## src/rtl/legv8_fetch_unit.sv

```systemverilog
`default_nettype none
// ============================================================================
// Module      : legv8_fetch_unit
// Description : LEGv8 multi-cycle instruction fetch stage (PC, IR, IMEM
//               handshake, timeout/misalignment fault). Optional performance
//               counters are enabled by defining FETCH_PERF_CNT_EN.
// Revision    : 1.0 - initial release
// ============================================================================
module legv8_fetch_unit #(
   parameter logic [63:0] RESET_PC       = 64'h0,
   parameter int          TIMEOUT_CYCLES = 16
) (
   input  logic        CLOCK,
   input  logic        RESET,
   input  logic        FETCH_EN,
   input  logic        INSTR_ACK,
   input  logic        BRANCH_TAKEN,
   input  logic [63:0] BRANCH_TARGET,
   output logic [63:0] IMEM_ADDR,
   output logic        IMEM_REQ,
   input  logic [31:0] IMEM_RDATA,
   input  logic        IMEM_VALID,
   output logic [63:0] INSTRUCTION,
   output logic        INSTR_VALID,
   output logic [63:0] PC,
   output logic        FETCH_FAULT
`ifdef FETCH_PERF_CNT_EN
   ,
   output logic [31:0] FETCH_COUNT,
   output logic [31:0] STALL_COUNT
`endif
);

   localparam logic [1:0] S_IDLE = 2'd0;
   localparam logic [1:0] S_WAIT = 2'd1;
   localparam logic [1:0] S_HOLD = 2'd2;

   // The counter holds the number of completed S_WAIT cycles, so the last
   // permitted cycle is seen when it equals TIMEOUT_CYCLES-1.
   localparam logic [7:0] c_cnt_last = 8'(TIMEOUT_CYCLES - 1);

   logic [1:0]  r_state;
   logic [1:0]  w_state_nxt;
   logic [63:0] r_pc;
   logic [31:0] r_ir;
   logic        r_imem_req;
   logic        r_instr_valid;
   logic        r_fault;
   logic [7:0]  r_cnt;

   logic        w_timeout;
   logic        w_capture;
   logic        w_timeout_fault;
   logic        w_ack;
   logic        w_misaligned;
   logic        w_imem_req_nxt;
   logic        w_instr_valid_nxt;
   logic        w_fault_nxt;
   logic [63:0] w_pc_nxt;
   logic [7:0]  w_cnt_nxt;

   assign w_timeout = (r_cnt == c_cnt_last);

   // State register and registered outputs
   always_ff @(posedge CLOCK or posedge RESET) begin
      if (RESET) begin
         r_state       <= S_IDLE;
         r_pc          <= RESET_PC;
         r_ir          <= 32'h0;
         r_imem_req    <= 1'b0;
         r_instr_valid <= 1'b0;
         r_fault       <= 1'b0;
         r_cnt         <= 8'h0;
      end else begin
         r_state       <= w_state_nxt;
         r_pc          <= w_pc_nxt;
         r_imem_req    <= w_imem_req_nxt;
         r_instr_valid <= w_instr_valid_nxt;
         r_fault       <= w_fault_nxt;
         r_cnt         <= w_cnt_nxt;
         if (w_capture) begin
            r_ir <= IMEM_RDATA;
         end
      end
   end

   // Next-state logic; data arriving on the timeout cycle takes priority
   always_comb begin
      w_state_nxt = r_state;
      case (r_state)
         S_IDLE: begin
            if (FETCH_EN && !r_fault) begin
               w_state_nxt = S_WAIT;
            end
         end
         S_WAIT: begin
            if (IMEM_VALID) begin
               w_state_nxt = S_HOLD;
            end else if (w_timeout) begin
               w_state_nxt = S_IDLE;
            end
         end
         S_HOLD: begin
            if (INSTR_ACK) begin
               w_state_nxt = S_IDLE;
            end
         end
         default: w_state_nxt = S_IDLE;
      endcase
   end

   // Output / datapath next values
   always_comb begin
      w_capture         = (r_state == S_WAIT) && IMEM_VALID;
      w_timeout_fault   = (r_state == S_WAIT) && !IMEM_VALID && w_timeout;
      w_ack             = (r_state == S_HOLD) && INSTR_ACK;
      w_misaligned      = w_ack && BRANCH_TAKEN && (BRANCH_TARGET[1:0] != 2'b00);
      w_imem_req_nxt    = (w_state_nxt == S_WAIT);
      w_instr_valid_nxt = (w_state_nxt == S_HOLD);
      w_fault_nxt       = r_fault | w_timeout_fault | w_misaligned;
      w_cnt_nxt         = (r_state == S_WAIT) ? r_cnt + 8'd1 : 8'd0;
      w_pc_nxt          = r_pc;
      if (w_ack) begin
         if (!BRANCH_TAKEN) begin
            w_pc_nxt = r_pc + 64'd4;
         end else if (!w_misaligned) begin
            w_pc_nxt = BRANCH_TARGET;
         end
      end
   end

   assign IMEM_ADDR   = r_pc;
   assign PC          = r_pc;
   assign IMEM_REQ    = r_imem_req;
   assign INSTR_VALID = r_instr_valid;
   assign INSTRUCTION = {32'h0, r_ir};
   assign FETCH_FAULT = r_fault;

`ifdef FETCH_PERF_CNT_EN
   logic [31:0] r_fetch_count;
   logic [31:0] r_stall_count;

   // Saturating counters
   always_ff @(posedge CLOCK or posedge RESET) begin
      if (RESET) begin
         r_fetch_count <= 32'h0;
         r_stall_count <= 32'h0;
      end else if (r_state == S_WAIT) begin
         if (IMEM_VALID) begin
            if (r_fetch_count != 32'hFFFF_FFFF) begin
               r_fetch_count <= r_fetch_count + 32'd1;
            end
         end else if (r_stall_count != 32'hFFFF_FFFF) begin
            r_stall_count <= r_stall_count + 32'd1;
         end
      end
   end

   assign FETCH_COUNT = r_fetch_count;
   assign STALL_COUNT = r_stall_count;
`endif

endmodule
`default_nettype wire

```

## config.mk

```make
export PLATFORM = ihp-sg13g2
export DESIGN_NAME = legv8_fetch_unit
export DESIGN_NICKNAME = d
export VERILOG_FILES = /design/src/rtl/legv8_fetch_unit.sv
export SDC_FILE = /design/constraint.sdc
export NUM_CORES = 1
export LEC_CHECK = 0
export BUFFER_PORTS_ARGS = -buffer_cell sg13g2_buf_4
export CAP_MARGIN = 0
export CORE_MARGIN = 35
export CORE_UTILIZATION = 40
export DETAILED_ROUTE_END_ITERATION = 8
export PLACE_DENSITY = 0.7
export SLEW_MARGIN = 20
export SYNTH_ARGS = -nofsm -noshare
export SYNTH_HDL_FRONTEND = slang
export SYNTH_SLANG_ARGS = --single-unit
```

## constraint.sdc

```tcl
create_clock -name CLOCK -period 2.36 [get_ports CLOCK]
set_input_delay 0.118 -clock CLOCK [delete_from_list [all_inputs] [get_ports CLOCK]]
set_output_delay 0.118 -clock CLOCK [all_outputs]
set_load 0.02 [all_outputs]
```

## After elaboration in Yosys (flattened, before gate mapping)

Index checks and enable logic that the tools add are counted.

| cells by class | value |
|---|---|
| bitwise logic cells | 2 |
| eq/ne operators | 6 |
| muxes and demuxes | 8 |
| reductions and logical operators | 12 |
| add/subtract/negate cells | 2 |

Operators with widths:

| kind | count |
|---|---|
| 2-to-1 mux 64 bit | 2 |
| adder 64 x 3 -> 64 bit (second input constant) | 1 |
| adder 8 x 1 -> 8 bit (second input constant) | 1 |
| equality test 8 x 4 -> 1 bit (second input constant) | 1 |
| 2-to-1 mux 2 bit | 4 |
| 2-to-1 mux 8 bit | 1 |
| logical AND 1 bit | 7 |
| case mux 2 bit (3 select lines) | 1 |
| equality test 2 x 1 -> 1 bit (second input constant) | 2 |
| equality test 2 bit (second input constant) | 2 |
| zero test 1 bit | 2 |
| zero test 2 bit | 1 |
| != test 2 bit (second input constant) | 1 |
| OR 1 bit | 2 |
| AND reduction 2 bit | 1 |
| nonzero test 2 bit | 1 |

| storage, ports and cells | value |
|---|---|
| input bits | 102 |
| output and inout bits | 195 |
| register bits | 109 |
| word-level logic and storage cells | 37 |

## Longest topological paths before layout

Gate-level depths: netlist of the first run.

| logic depth | value |
|---|---|
| depth after elaboration | 6 |
| mapped depth | 10 |
| depth with buffers taken out | 6 |

## Worst setup path before layout of the first run

No wires, ideal clock.

| timing path | value |
|---|---|
| kind | flip-flop to flip-flop |
| from | register r_pc[2] (netlist: IMEM_ADDR[2]) |
| to | register r_pc[51] (netlist: IMEM_ADDR[51]) |
| data arrival time | 1.452 ns |
| clock period less this slack | 1.580 ns |
| required time | 2.232 ns |
| setup slack | 0.780 ns |
| cell stages (with the launch flop) | 11 |
| path buffers | 4 |
| setup time | 0.128 ns |
| cell sequence | dfrbpq_1 buf_4 nand3_1 buf_2 nor3_1 and4_1 buf_2 buf_8 nand4_1 xor2_1 o21ai_1 |

| between the ends | value |
|---|---|
| word-level cells in the longest chain between the ends | 2 |

Ends and longest elaborated chain:

| what | line | source |
|---|---|---|
| from (decl) | 44 | `logic [63:0] r_pc;` |
| from (signal assigned) | 76 | `r_pc <= w_pc_nxt;` |
| adder 64 x 3 -> 64 bit | 125 | `w_pc_nxt = r_pc + 64'd4;` |
| 2-to-1 mux 64 bit | 124 | `if (!BRANCH_TAKEN) begin` |

Every way passes these cells.
A chain may end at the register's enable or synchronous reset.

## Worst setup path in the final report of the first run

| timing path | value |
|---|---|
| from | register r_pc[30] (netlist: IMEM_ADDR[30]) |
| to | register r_pc[37] (netlist: IMEM_ADDR[37]) |

The elaborated chain is that of the path after synthesis.

==> qor.yml, run 1 <==
run_status:
  outcome: "finished, violations left"
  violations: "max-fanout violations"
setup_path:
  slowest_delay_ns: 0.35
  endpoint_kind: "register"
  required_ns: 2.54
  crit_path_start_kind: "register"
  crit_type: "register to register"
  cp.arrival_ns: 2.03
  crit_path_max_fanout: 7
  critical_path.cell_chain: "nand4_1 -> nor3_1 -> and4_1 -> buf_1 -> a21oi_1 -> o21ai_1 -> nand3_1"
  cp_slowest_cell: "and4_1"
placed_design:
  hpwl_um: 31500
  globalplace.congestion: 0.598
  io_buffers: 264
sta:
  worst_pin_slew_ns: 0.370
  tns_ns: 0
  fin_skew_ns: 0.00497
  fmax_ghz: 0.540
  period_share_pct: 78.5
  rsz0062_at_grt: "false"
  drv_fanout: 1
  finalSetupViolations: 0
  post-route-min-period_ns: 1.85
  maxSlewHeadroom_pct: 85.2
  whs_ns: 0.0102
  final-max-slew-violation-count: 0
  final_hold_viol_count: 0
final_layout:
  drive_gt1_share_pct: 27.9
  syn2layout_area_growth_pct: 43.8
  final_nets: 1139
  fillers: 1405
  n_antenna_cell: 0
hold_path:
  holdCritPathClass: "input port to register"
global_route:
  grt_max_degree: 17
  antenna_found_initial: 0
  grt_pass1_vias: 6443
  grt_overflow: 0
  grtUsageTotal_pct: 8.68
  grt_pass1_wl_um: 54600
route:
  routed_via_density: 6.03
  drc: 0
  metal3_length_um: 17500
  dr_wl_metal4_um: 1090
  drt_iter0_drc: 297
  vias: 6276
  routed.top_layer: "Metal4"
  wl_um: 38600
  first_pass_iters: 5
  antenna_left: 0
  drt-metal2-wl_um: 20000
  wl_per_cell_um: 37.1
synthesis:
  ys.flop_type: "dfrbpq_1"
  yosys-top-cells-area: "dfrbpq_1, buf_1, mux2_1"
  synth_top_area_cell: "dfrbpq_1"
  ys_seq_area_share_pct: 45.9
  syn_area_per_cell_um2: 15.2
  syn_inst: 751
  synth.top_cell.area_share_pct: 45.9
  synthesis.area_mm2: 0.0114
  ys_warn_count: 1
  synth.distinct_cells: 35
  synth.most_common_cell: "buf_1"
  synth_seq_cells: 107
  synth_common_cells: "buf_1, dfrbpq_1, nand2_1, nand3_1, o21ai_1"
die:
  core_mm2: 0.0274
  dieArea_mm2: 0.0571
  dieWidth_um: 239
  die_h_um: 239
  rows: 43
  start_util_pct: 41.7
  nWellTaps: 0
  io_pins: 297
power_and_ir_drop:
  power_frac_seq_pct: 44.4
  clkPwrFrac_pct: 16.7
  p_switching_mw: 3.04
  internal-power_mw: 6.34
  power.density_mw_per_mm2: 572
  swShare_pct: 32.4
  irDropWorstVdd_uv: 14600
  p_leak_nw: 832
  power_frac_comb_pct: 39.0
job:
  maxCapViolCount: 0
cts:
  clk_pin_slew_ns: 0.03
  clk_latency_ns: 0.30
  numClockSinks: 107
  cts_tree: "built"
  cts_buffers: 17
  cts_max_path_buffers: 2
  cts.repair.resized: 0
  root_buffer: "buf_8"
  htreeDepth: 4
final timing paths:
| kind | start | endpoint | slack, ns | depth (start not counted) |
|---|---|---|---|---|
| worst min-delay path | BRANCH_TARGET[59] | IMEM_ADDR[59] | 0.01 | 3 |
| worst max register to register | IMEM_ADDR[30] | IMEM_ADDR[37] | 0.51 | 7 |
| worst max-delay path | IMEM_ADDR[30] | IMEM_ADDR[37] | 0.51 | 7 |
| min in group asynchronous | RESET | r_ir[23] | 0.17 | 2 |
| max in group asynchronous | RESET | IMEM_ADDR[22] | 1.43 | 5 |
| worst min register to register | IMEM_ADDR[0] | IMEM_ADDR[0] | 0.29 | 1 |
kinds of logic (layout without fill, tap and decap cells):
family / Yosys count / in the layout / synth area share [%]
simple gates: 304 / 304 / 25.0
buf+inv: 176 / 434 / 11.5
compound gates: 114 / 114 / 10.1
flops: 107 / 107 / 45.9
mux: 38 / 38 / 6.04
xor+xnor: 11 / 11 / 1.40
other cells: 1 / 32 / 0.0636
stage by stage:
| stage | util (%) | cell area (um2) | power [mW] | cells | worst slack, ns |
|---|---|---|---|---|---|
| final | 59.9 | 16400 | 9.39 | 1040 | 0.507 |
| after global routing | 59.9 | 16400 | 9.83 | 1040 | 0.343 |
| after CTS | 59.8 | 16400 | 9.43 | 1037 | 0.520 |
| after detailed placement | 54.3 | 14900 | 7.80 | 971 | 0.530 |
| after global placement | 54.3 | 14900 | 7.76 | 971 | 0.606 |
| after floorplan | - | 11600 | 5.86 | 782 | 0.196 |
registers in the layout, summed over array words and instances, names as in the netlist:
register     flops
r_cnt            8
r_ir            32
IMEM_ADDR       64
r_state          1
FETCH_FAULT      1
INSTR_VALID      1
critical path: cells and delay by family, from the launching register on:
family	cells	cell delay, ns
buffers and inverters	1	0.19
flip-flops	1	0.26
AO/OA/AOI/OAI	2	0.19
AND/OR/NAND/NOR	4	1.09
routing by layer:
metal   up-vias  track usage (%)
Metal1     3169                -
Metal2     2970             21.2
Metal3      137             14.1
Metal4        0            0.119
Metal5        -                0
power groups by stage:
stage / Clock (mW) / Combinational [mW] / Sequential (mW)
global placement: 0 / 3.62 / 4.14
floorplan: 0 / 1.46 / 4.40
detailed placement: 0 / 3.62 / 4.17
finish: 1.56 / 3.66 / 4.16
global route: 1.65 / 3.92 / 4.26
CTS: 1.59 / 3.69 / 4.15
area by class of cell:
cell class | instances | area, um2 | area share (%)
tie | 32 | 232 | 1.41
timing repair buffer | 383 | 5150 | 31.4
clock inverter | 5 | 27.2 | 0.166
sequential | 107 | 5240 | 31.9
inverter | 29 | 158 | 0.962
multi-input combinational | 467 | 4860 | 29.6
clock buffer | 17 | 749 | 4.57
cell usage in the layout (no fill, tap or decap), types with 9 or more instances in the layout:
master	n
a21oi_1	27
a22oi_1	30
and2_1	13
and3_1	9
and4_1	10
buf_1	68
buf_16	16
buf_4	265
dfrbpq_1	107
dlygate4sd3_1	47
inv_1	34
mux2_1	38
nand2_1	73
nand2b_1	11
nand3_1	54
nand3b_1	11
nand4_1	30
nor2_1	33
nor3_1	21
nor4_1	14
o21ai_1	42
tielo	32
what timing repair did:
item,4_1_cts,5_1_grt
hold buffers,44,3
endpoints found under the hold margin,44,3
setup buffers,0,0
(Power assumes the default switching activity.)
==> run 2: changes to the inputs <==
--- a/config.mk
+++ b/config.mk
@@ -10,7 +10,7 @@
 export CORE_MARGIN = 35
 export CORE_UTILIZATION = 40
 export DETAILED_ROUTE_END_ITERATION = 8
-export PLACE_DENSITY = 0.7
+export PLACE_DENSITY = 0.73
 export SLEW_MARGIN = 20
 export SYNTH_ARGS = -nofsm -noshare
 export SYNTH_HDL_FRONTEND = slang
==> constraint.sdc (replaced) <==
create_clock -name CLOCK -period 1.7 [get_ports CLOCK]
set_input_delay 0.085 -clock CLOCK [delete_from_list [all_inputs] [get_ports CLOCK]]
set_output_delay 0.085 -clock CLOCK [all_outputs]
set_load 0.02 [all_outputs]
==> run 2 against run 1 <==
  * The flow still finishes with violations (max-fanout violations)
  * Count of clock-buffer cells in the layout did not move
  * Total power up 41%
  * Sequential cell count unchanged
  * Combinational power increased by 50%
  * Register-to-register slack worse by 0.40 ns
  * Critical path depth unchanged
  * Via count grew 7.6%
  * Critical endpoint is now IMEM_ADDR[63]
  * Largest cell class is now non-clock buffers
  * Largest power group unchanged
  * Highest routed layer is now Metal5
==> qor.yml, run 2 (synthesized netlist as in run 1, its figures left out) <==
final_layout:
  syn2layout_area_growth_pct: 51.9  # was 43.8%
  most-common-layout-cells: "buf_4, buf_1, dfrbpq_1"  # was buf_4, dfrbpq_1, nand2_1
  finalInstanceArea_mm2: 0.0173  # was 0.0164 mm2
  n_antenna_cell: 0  # unchanged
  final_nets: 1219  # was 1139
  drive_gt1_share_pct: 26.3  # was 27.9%
  largest_reg_flops: 64  # unchanged
  final_common_cell: "buf_4"  # unchanged
route:
  wl_um: 40100  # was 38600 um
  routed_via_density: 6.03  # about the same
  drt_iter0_drc: 332  # was 297
  dr_wl_metal4_um: 1530  # was 1090 um
  wl_per_cell_um: 35.8  # was 37.1 um
  vias: 6750  # was 6276
  antenna_left: 0  # unchanged
  drt-metal2-wl_um: 20500  # was 20000 um
  first_pass_iters: 5  # unchanged
  drc: 0  # unchanged
  metal3_length_um: 18100  # was 17500 um
cts:
  htreeDepth: 4  # unchanged
  numClockSinks: 107  # unchanged
  cts_max_path_buffers: 2  # unchanged
  clk_pin_slew_ns: 0.03  # about the same
  root_buffer: "buf_8"  # unchanged
  cts_tree: "built"  # unchanged
  clk_latency_ns: 0.30  # about the same
  cts_buffers: 17  # unchanged
setup_path:
  crit_path_max_fanout: 6  # was 7
  endpoint_kind: "register"  # unchanged
  crit_path_start_kind: "register"  # unchanged
  cp.arrival_ns: 1.76  # was 2.03 ns
  crit_type: "register to register"  # unchanged
  required_ns: 1.87  # was 2.54 ns
  r2r_setup_slack_ns: 0.11  # was 0.51 ns
sta:
  tns_ns: 0  # unchanged
  whs_ns: 0.0155  # was 0.0102 ns
  fin_skew_ns: 0.0113  # was 0.00497 ns
  rsz0062_at_grt: "false"  # unchanged
  final-max-slew-violation-count: 0  # unchanged
  period_share_pct: 93.6  # was 78.5%
  finalSetupViolations: 0  # unchanged
  maxSlewHeadroom_pct: 85.5  # was 85.2%
  drv_fanout: 1  # unchanged
  fmax_ghz: 0.628  # was 0.540 GHz
  worst_pin_slew_ns: 0.364  # was 0.370 ns
  final_hold_viol_count: 0  # unchanged
  setup_ws_ns: 0.109  # was 0.507 ns
  post-route-min-period_ns: 1.59  # was 1.85 ns
hold_path:
  holdCritPathClass: "input port to register"  # unchanged
global_route:
  grt_pass1_wl_um: 57000  # was 54600 um
  grt_overflow: 0  # unchanged
  antenna_found_initial: 0  # unchanged
  grtUsageTotal_pct: 9.02  # was 8.68%
  grt_pass1_vias: 6875  # was 6443
  grt_max_degree: 17  # unchanged
placed_design:
  placed_area_mm2: 0.0151  # was 0.0149 mm2
  globalplace.congestion: 0.605  # was 0.598
  hpwl_um: 32000  # was 31500 um
  io_buffers: 264  # unchanged
  dp_slack_ns: 0.122  # was 0.530 ns
job:
  maxCapViolCount: 0  # unchanged
die:
  core_mm2: 0.0274  # unchanged
  nWellTaps: 0  # unchanged
  dieArea_mm2: 0.0571  # unchanged
  rows: 43  # unchanged
  start_util_pct: 41.7  # unchanged
  dieWidth_um: 239  # unchanged
  die_h_um: 239  # unchanged
  io_pins: 297  # unchanged
run_status:
  outcome: "finished, violations left"  # unchanged
  violations: "max-fanout violations"  # unchanged
power_and_ir_drop:
  power.density_mw_per_mm2: 765  # was 572 mW/mm2
  power_mw: 13.3  # was 9.39 mW
  irDropWorstVdd_uv: 8960  # was 14600 uV
  p_leak_nw: 791  # was 832 nW
## run 2: cell count changes in the layout (fill, tap and decap cells not counted)
| cell | previous run | this run |
|---|---|---|
| dlygate4sd3_1 | 47 | 85 |
| buf_8 | 2 | 1 |
| inv_1 | 34 | 33 |
| buf_2 | 2 | 5 |
| inv_2 | 0 | 1 |
| buf_1 | 68 | 108 |
| nor2_2 | 0 | 1 |
| nor2_1 | 33 | 32 |
## run 2: layer usage
layer   share of wire, %  up-vias  GRT usage (%)
Metal5             0.055        -              0
Metal4               3.8        4          0.357
Metal3                45      233           14.5
Metal2                51     3180           22.0
Metal1                 -     3333              -
## run 2: power by group
part / internal, mW / switching (mW)
sequential: 4.90 / 0.702
clock: 1.42 / 0.752
combinational: 2.61 / 2.88
## run 2: stage by stage
step,instances,util (%)
floorplan,782,-
global placement,1011,55.3
detailed placement,1011,55.3
CTS,1118,63.2
global route,1120,63.3
finish,1120,63.3
## run 2: worst paths after layout
check	start	endpoint	cells after the start
max in group asynchronous	RESET	IMEM_ADDR[42]	5
min in group asynchronous	RESET	IMEM_ADDR[31]	3
setup / recovery	IMEM_ADDR[27]	IMEM_ADDR[63]	7
hold reg to reg	IMEM_ADDR[0]	IMEM_ADDR[0]	1
hold / removal	BRANCH_TARGET[35]	IMEM_ADDR[35]	3
setup reg to reg	IMEM_ADDR[27]	IMEM_ADDR[63]	7
## run 2: timing repair
action                     4_1_cts  5_1_grt
hold buffers                    85        0
gates resized for setup          0        1
setup endpoints to repair        0       40
setup buffers                    0        2
hold endpoints to repair        85        0
## run 2: critical path: stages, from the launching register on
cell and delay [ns]:
dfrbpq_1 0.25, nand4_1 0.23, buf_1 0.14, nor4_1 0.18, and4_1 0.27, nand4_1 0.17
mux2_1 0.16, o21ai_1 0.07
## run 2: layout make-up
type	instances	area, um2
multi-input cells	467	4860
clock buffers	17	749
flip-flops and latches	107	5240
tie cells	32	232
clock inverters	5	27.2
inverters	29	160
repair buffers	463	6060
fillers	1344	10100
==> run 3: changes to the inputs <==
--- a/config.mk
+++ b/config.mk
@@ -10,6 +10,7 @@
 export CORE_MARGIN = 35
 export CORE_UTILIZATION = 40
 export DETAILED_ROUTE_END_ITERATION = 8
+export MAX_ROUTING_LAYER = Metal4
 export PLACE_DENSITY = 0.73
 export SLEW_MARGIN = 20
 export SYNTH_ARGS = -nofsm -noshare
==> run 3 against run 2 <==
  * The run still ends with max-fanout violations unresolved
  * Largest power group unchanged
  * Die area stayed put
  * Global-route usage up 3.5 points
  * Critical path depth unchanged
  * Critical path type unchanged
  * Routed wire length about the same
==> qor.yml, run 3 (synthesized netlist as in run 1, its figures left out) <==
setup_path:
  slowest_delay_ns: 0.27  # about the same
  critical_path.cell_chain: "nand4_1 -> buf_1 -> nor4_1 -> and4_1 -> nand4_1 -> mux2_1 -> o21ai_1"  # unchanged
  cp_slowest_cell: "and4_1"  # unchanged
  endpoint_kind: "register"  # unchanged
  required_ns: 1.87  # about the same
  cpLargestDelayFamily: "simple AND/OR/NAND/NOR gates"  # unchanged
  crit_path_frequent_cell: "nand4_1"  # unchanged
  cp.arrival_ns: 1.75  # was 1.76 ns
  crit_buf_inv: 1  # unchanged
  crit_path_max_fanout: 6  # unchanged
  crit_path_start_kind: "register"  # unchanged
  crit_type: "register to register"  # unchanged
sta:
  post-route-min-period_ns: 1.58  # was 1.59 ns
  period_share_pct: 92.9  # was 93.6%
  final_hold_viol_count: 0  # unchanged
  maxSlewHeadroom_pct: 85.2  # was 85.5%
  final-max-slew-violation-count: 0  # unchanged
  fin_skew_ns: 0.00865  # was 0.0113 ns
  finalSetupViolations: 0  # unchanged
  drv_fanout: 1  # unchanged
  fmax_ghz: 0.633  # was 0.628 GHz
  whs_ns: 0.0158  # was 0.0155 ns
  worst_pin_slew_ns: 0.370  # was 0.364 ns
  tns_ns: 0  # unchanged
  rsz0062_at_grt: "false"  # unchanged
final_layout:
  largest_reg_flops: 64  # unchanged
  fillers: 1342  # was 1344
  drive_gt1_share_pct: 26.2  # was 26.3%
  syn2layout_area_growth_pct: 52.0  # was 51.9%
  final_common_cell: "buf_4"  # unchanged
  most-common-layout-cells: "buf_4, buf_1, dfrbpq_1"  # unchanged
  final_nets: 1220  # was 1219
  n_antenna_cell: 0  # unchanged
route:
  wl_per_cell_um: 35.8  # about the same
  drt_iter0_drc: 287  # was 332
  vias: 6710  # was 6750
  wl_um: 40100  # about the same
  routed_via_density: 5.99  # was 6.03
  antenna_left: 0  # unchanged
  drc: 0  # unchanged
  first_pass_iters: 4  # was 5
cts:
  cts_max_path_buffers: 2  # unchanged
  clk_pin_slew_ns: 0.03  # about the same
  clk_latency_ns: 0.30  # about the same
  cts_tree: "built"  # unchanged
  root_buffer: "buf_8"  # unchanged
  htreeDepth: 4  # unchanged
  numClockSinks: 107  # unchanged
  cts_buffers: 17  # unchanged
die:
  rows: 43  # unchanged
  core_mm2: 0.0274  # unchanged
  io_pins: 297  # unchanged
  start_util_pct: 41.7  # unchanged
  die_h_um: 239  # unchanged
  dieArea_mm2: 0.0571  # unchanged
  dieWidth_um: 239  # unchanged
  nWellTaps: 0  # unchanged
global_route:
  antenna_found_initial: 0  # unchanged
  grt_pass1_vias: 6926  # was 6875
  grt_pass1_wl_um: 57100  # was 57000 um
  grtUsageTotal_pct: 12.5  # was 9.02%
  grt_overflow: 0  # unchanged
  grt_max_degree: 17  # unchanged
hold_path:
  holdCritPathClass: "input port to register"  # unchanged
placed_design:
  io_buffers: 264  # unchanged
  globalplace.congestion: 0.761  # was 0.605
  hpwl_um: 32000  # unchanged
power_and_ir_drop:
  power.density_mw_per_mm2: 764  # was 765 mW/mm2
  power_mw: 13.3  # about the same
  irDropWorstVdd_uv: 8790  # was 8960 uV
  p_leak_nw: 791  # about the same
run_status:
  violations: "max-fanout violations"  # unchanged
  outcome: "finished, violations left"  # unchanged
job:
  maxCapViolCount: 0  # unchanged
==> run 3: cell count changes in the layout (fill, tap and decap cells not counted) <==
cell           before  now
dlygate4sd3_1      85   86
==> run 3: cell type report <==
type / instances / area [um2] / area share (%)
Clock buffer: 17 / 749 / 4.32
Inverter: 29 / 160 / 0.920
Clock inverter: 5 / 27.2 / 0.157
Tie cell: 32 / 232 / 1.34
Multi-Input combinational cell: 467 / 4860 / 28.0
Sequential cell: 107 / 5240 / 30.2
Timing Repair Buffer: 464 / 6080 / 35.0
==> run 3: through the flow <==
stage          area [um2]  cells  utilization [%]  setup WS (ns)
6_report            17300   1121             63.4          0.121
5_1_grt             17300   1121             63.4        0.00366
4_1_cts             17300   1118             63.2         0.0851
3_5_place_dp        15100   1011             55.3          0.122
3_3_place_gp        15100   1011             55.3          0.124
2_1_floorplan       11600    782                -          0.120
==> run 3: routing by layer <==
layer	wire (um)	vias to the layer above	part of all wire (%)	global-route usage, %
Metal2	20700	3181	52	22.1
Metal4	1380	0	3.4	0.417
Metal1	-	3338	-	-
Metal3	18000	191	45	14.4
Metal5	0	-	0	-
==> run 3: worst paths after layout <==
check	start	cells past startpoint	end	slack [ns]
worst min-delay path	BRANCH_TARGET[53]	3	IMEM_ADDR[53]	0.02
worst max-delay path	IMEM_ADDR[27]	7	IMEM_ADDR[63]	0.12
worst max register to register	IMEM_ADDR[27]	7	IMEM_ADDR[63]	0.12
max in group asynchronous	RESET	5	IMEM_ADDR[42]	0.72
min in group asynchronous	RESET	3	IMEM_ADDR[31]	0.40
worst min register to register	IMEM_ADDR[0]	1	IMEM_ADDR[0]	0.30
==> run 3: worst register-to-register path, stage by stage, from the launching register on <==
cell,delay (ns)
dfrbpq_1,0.24
nand4_1,0.22
buf_1,0.14
nor4_1,0.19
and4_1,0.27
nand4_1,0.16
mux2_1,0.16
o21ai_1,0.07
==> run 3: power breakdown <==
part           total (mW)  internal, mW  switching, mW
registers            5.60          4.90          0.697
logic                5.48          2.61           2.87
clock network        2.18          1.42          0.758
==> run 3: repair_timing <==
item,CTS,global route
hold buffers,85,1
gates resized for setup,0,1
endpoints found under the setup margin,0,41
endpoints found under the hold margin,85,1
setup buffers,0,2
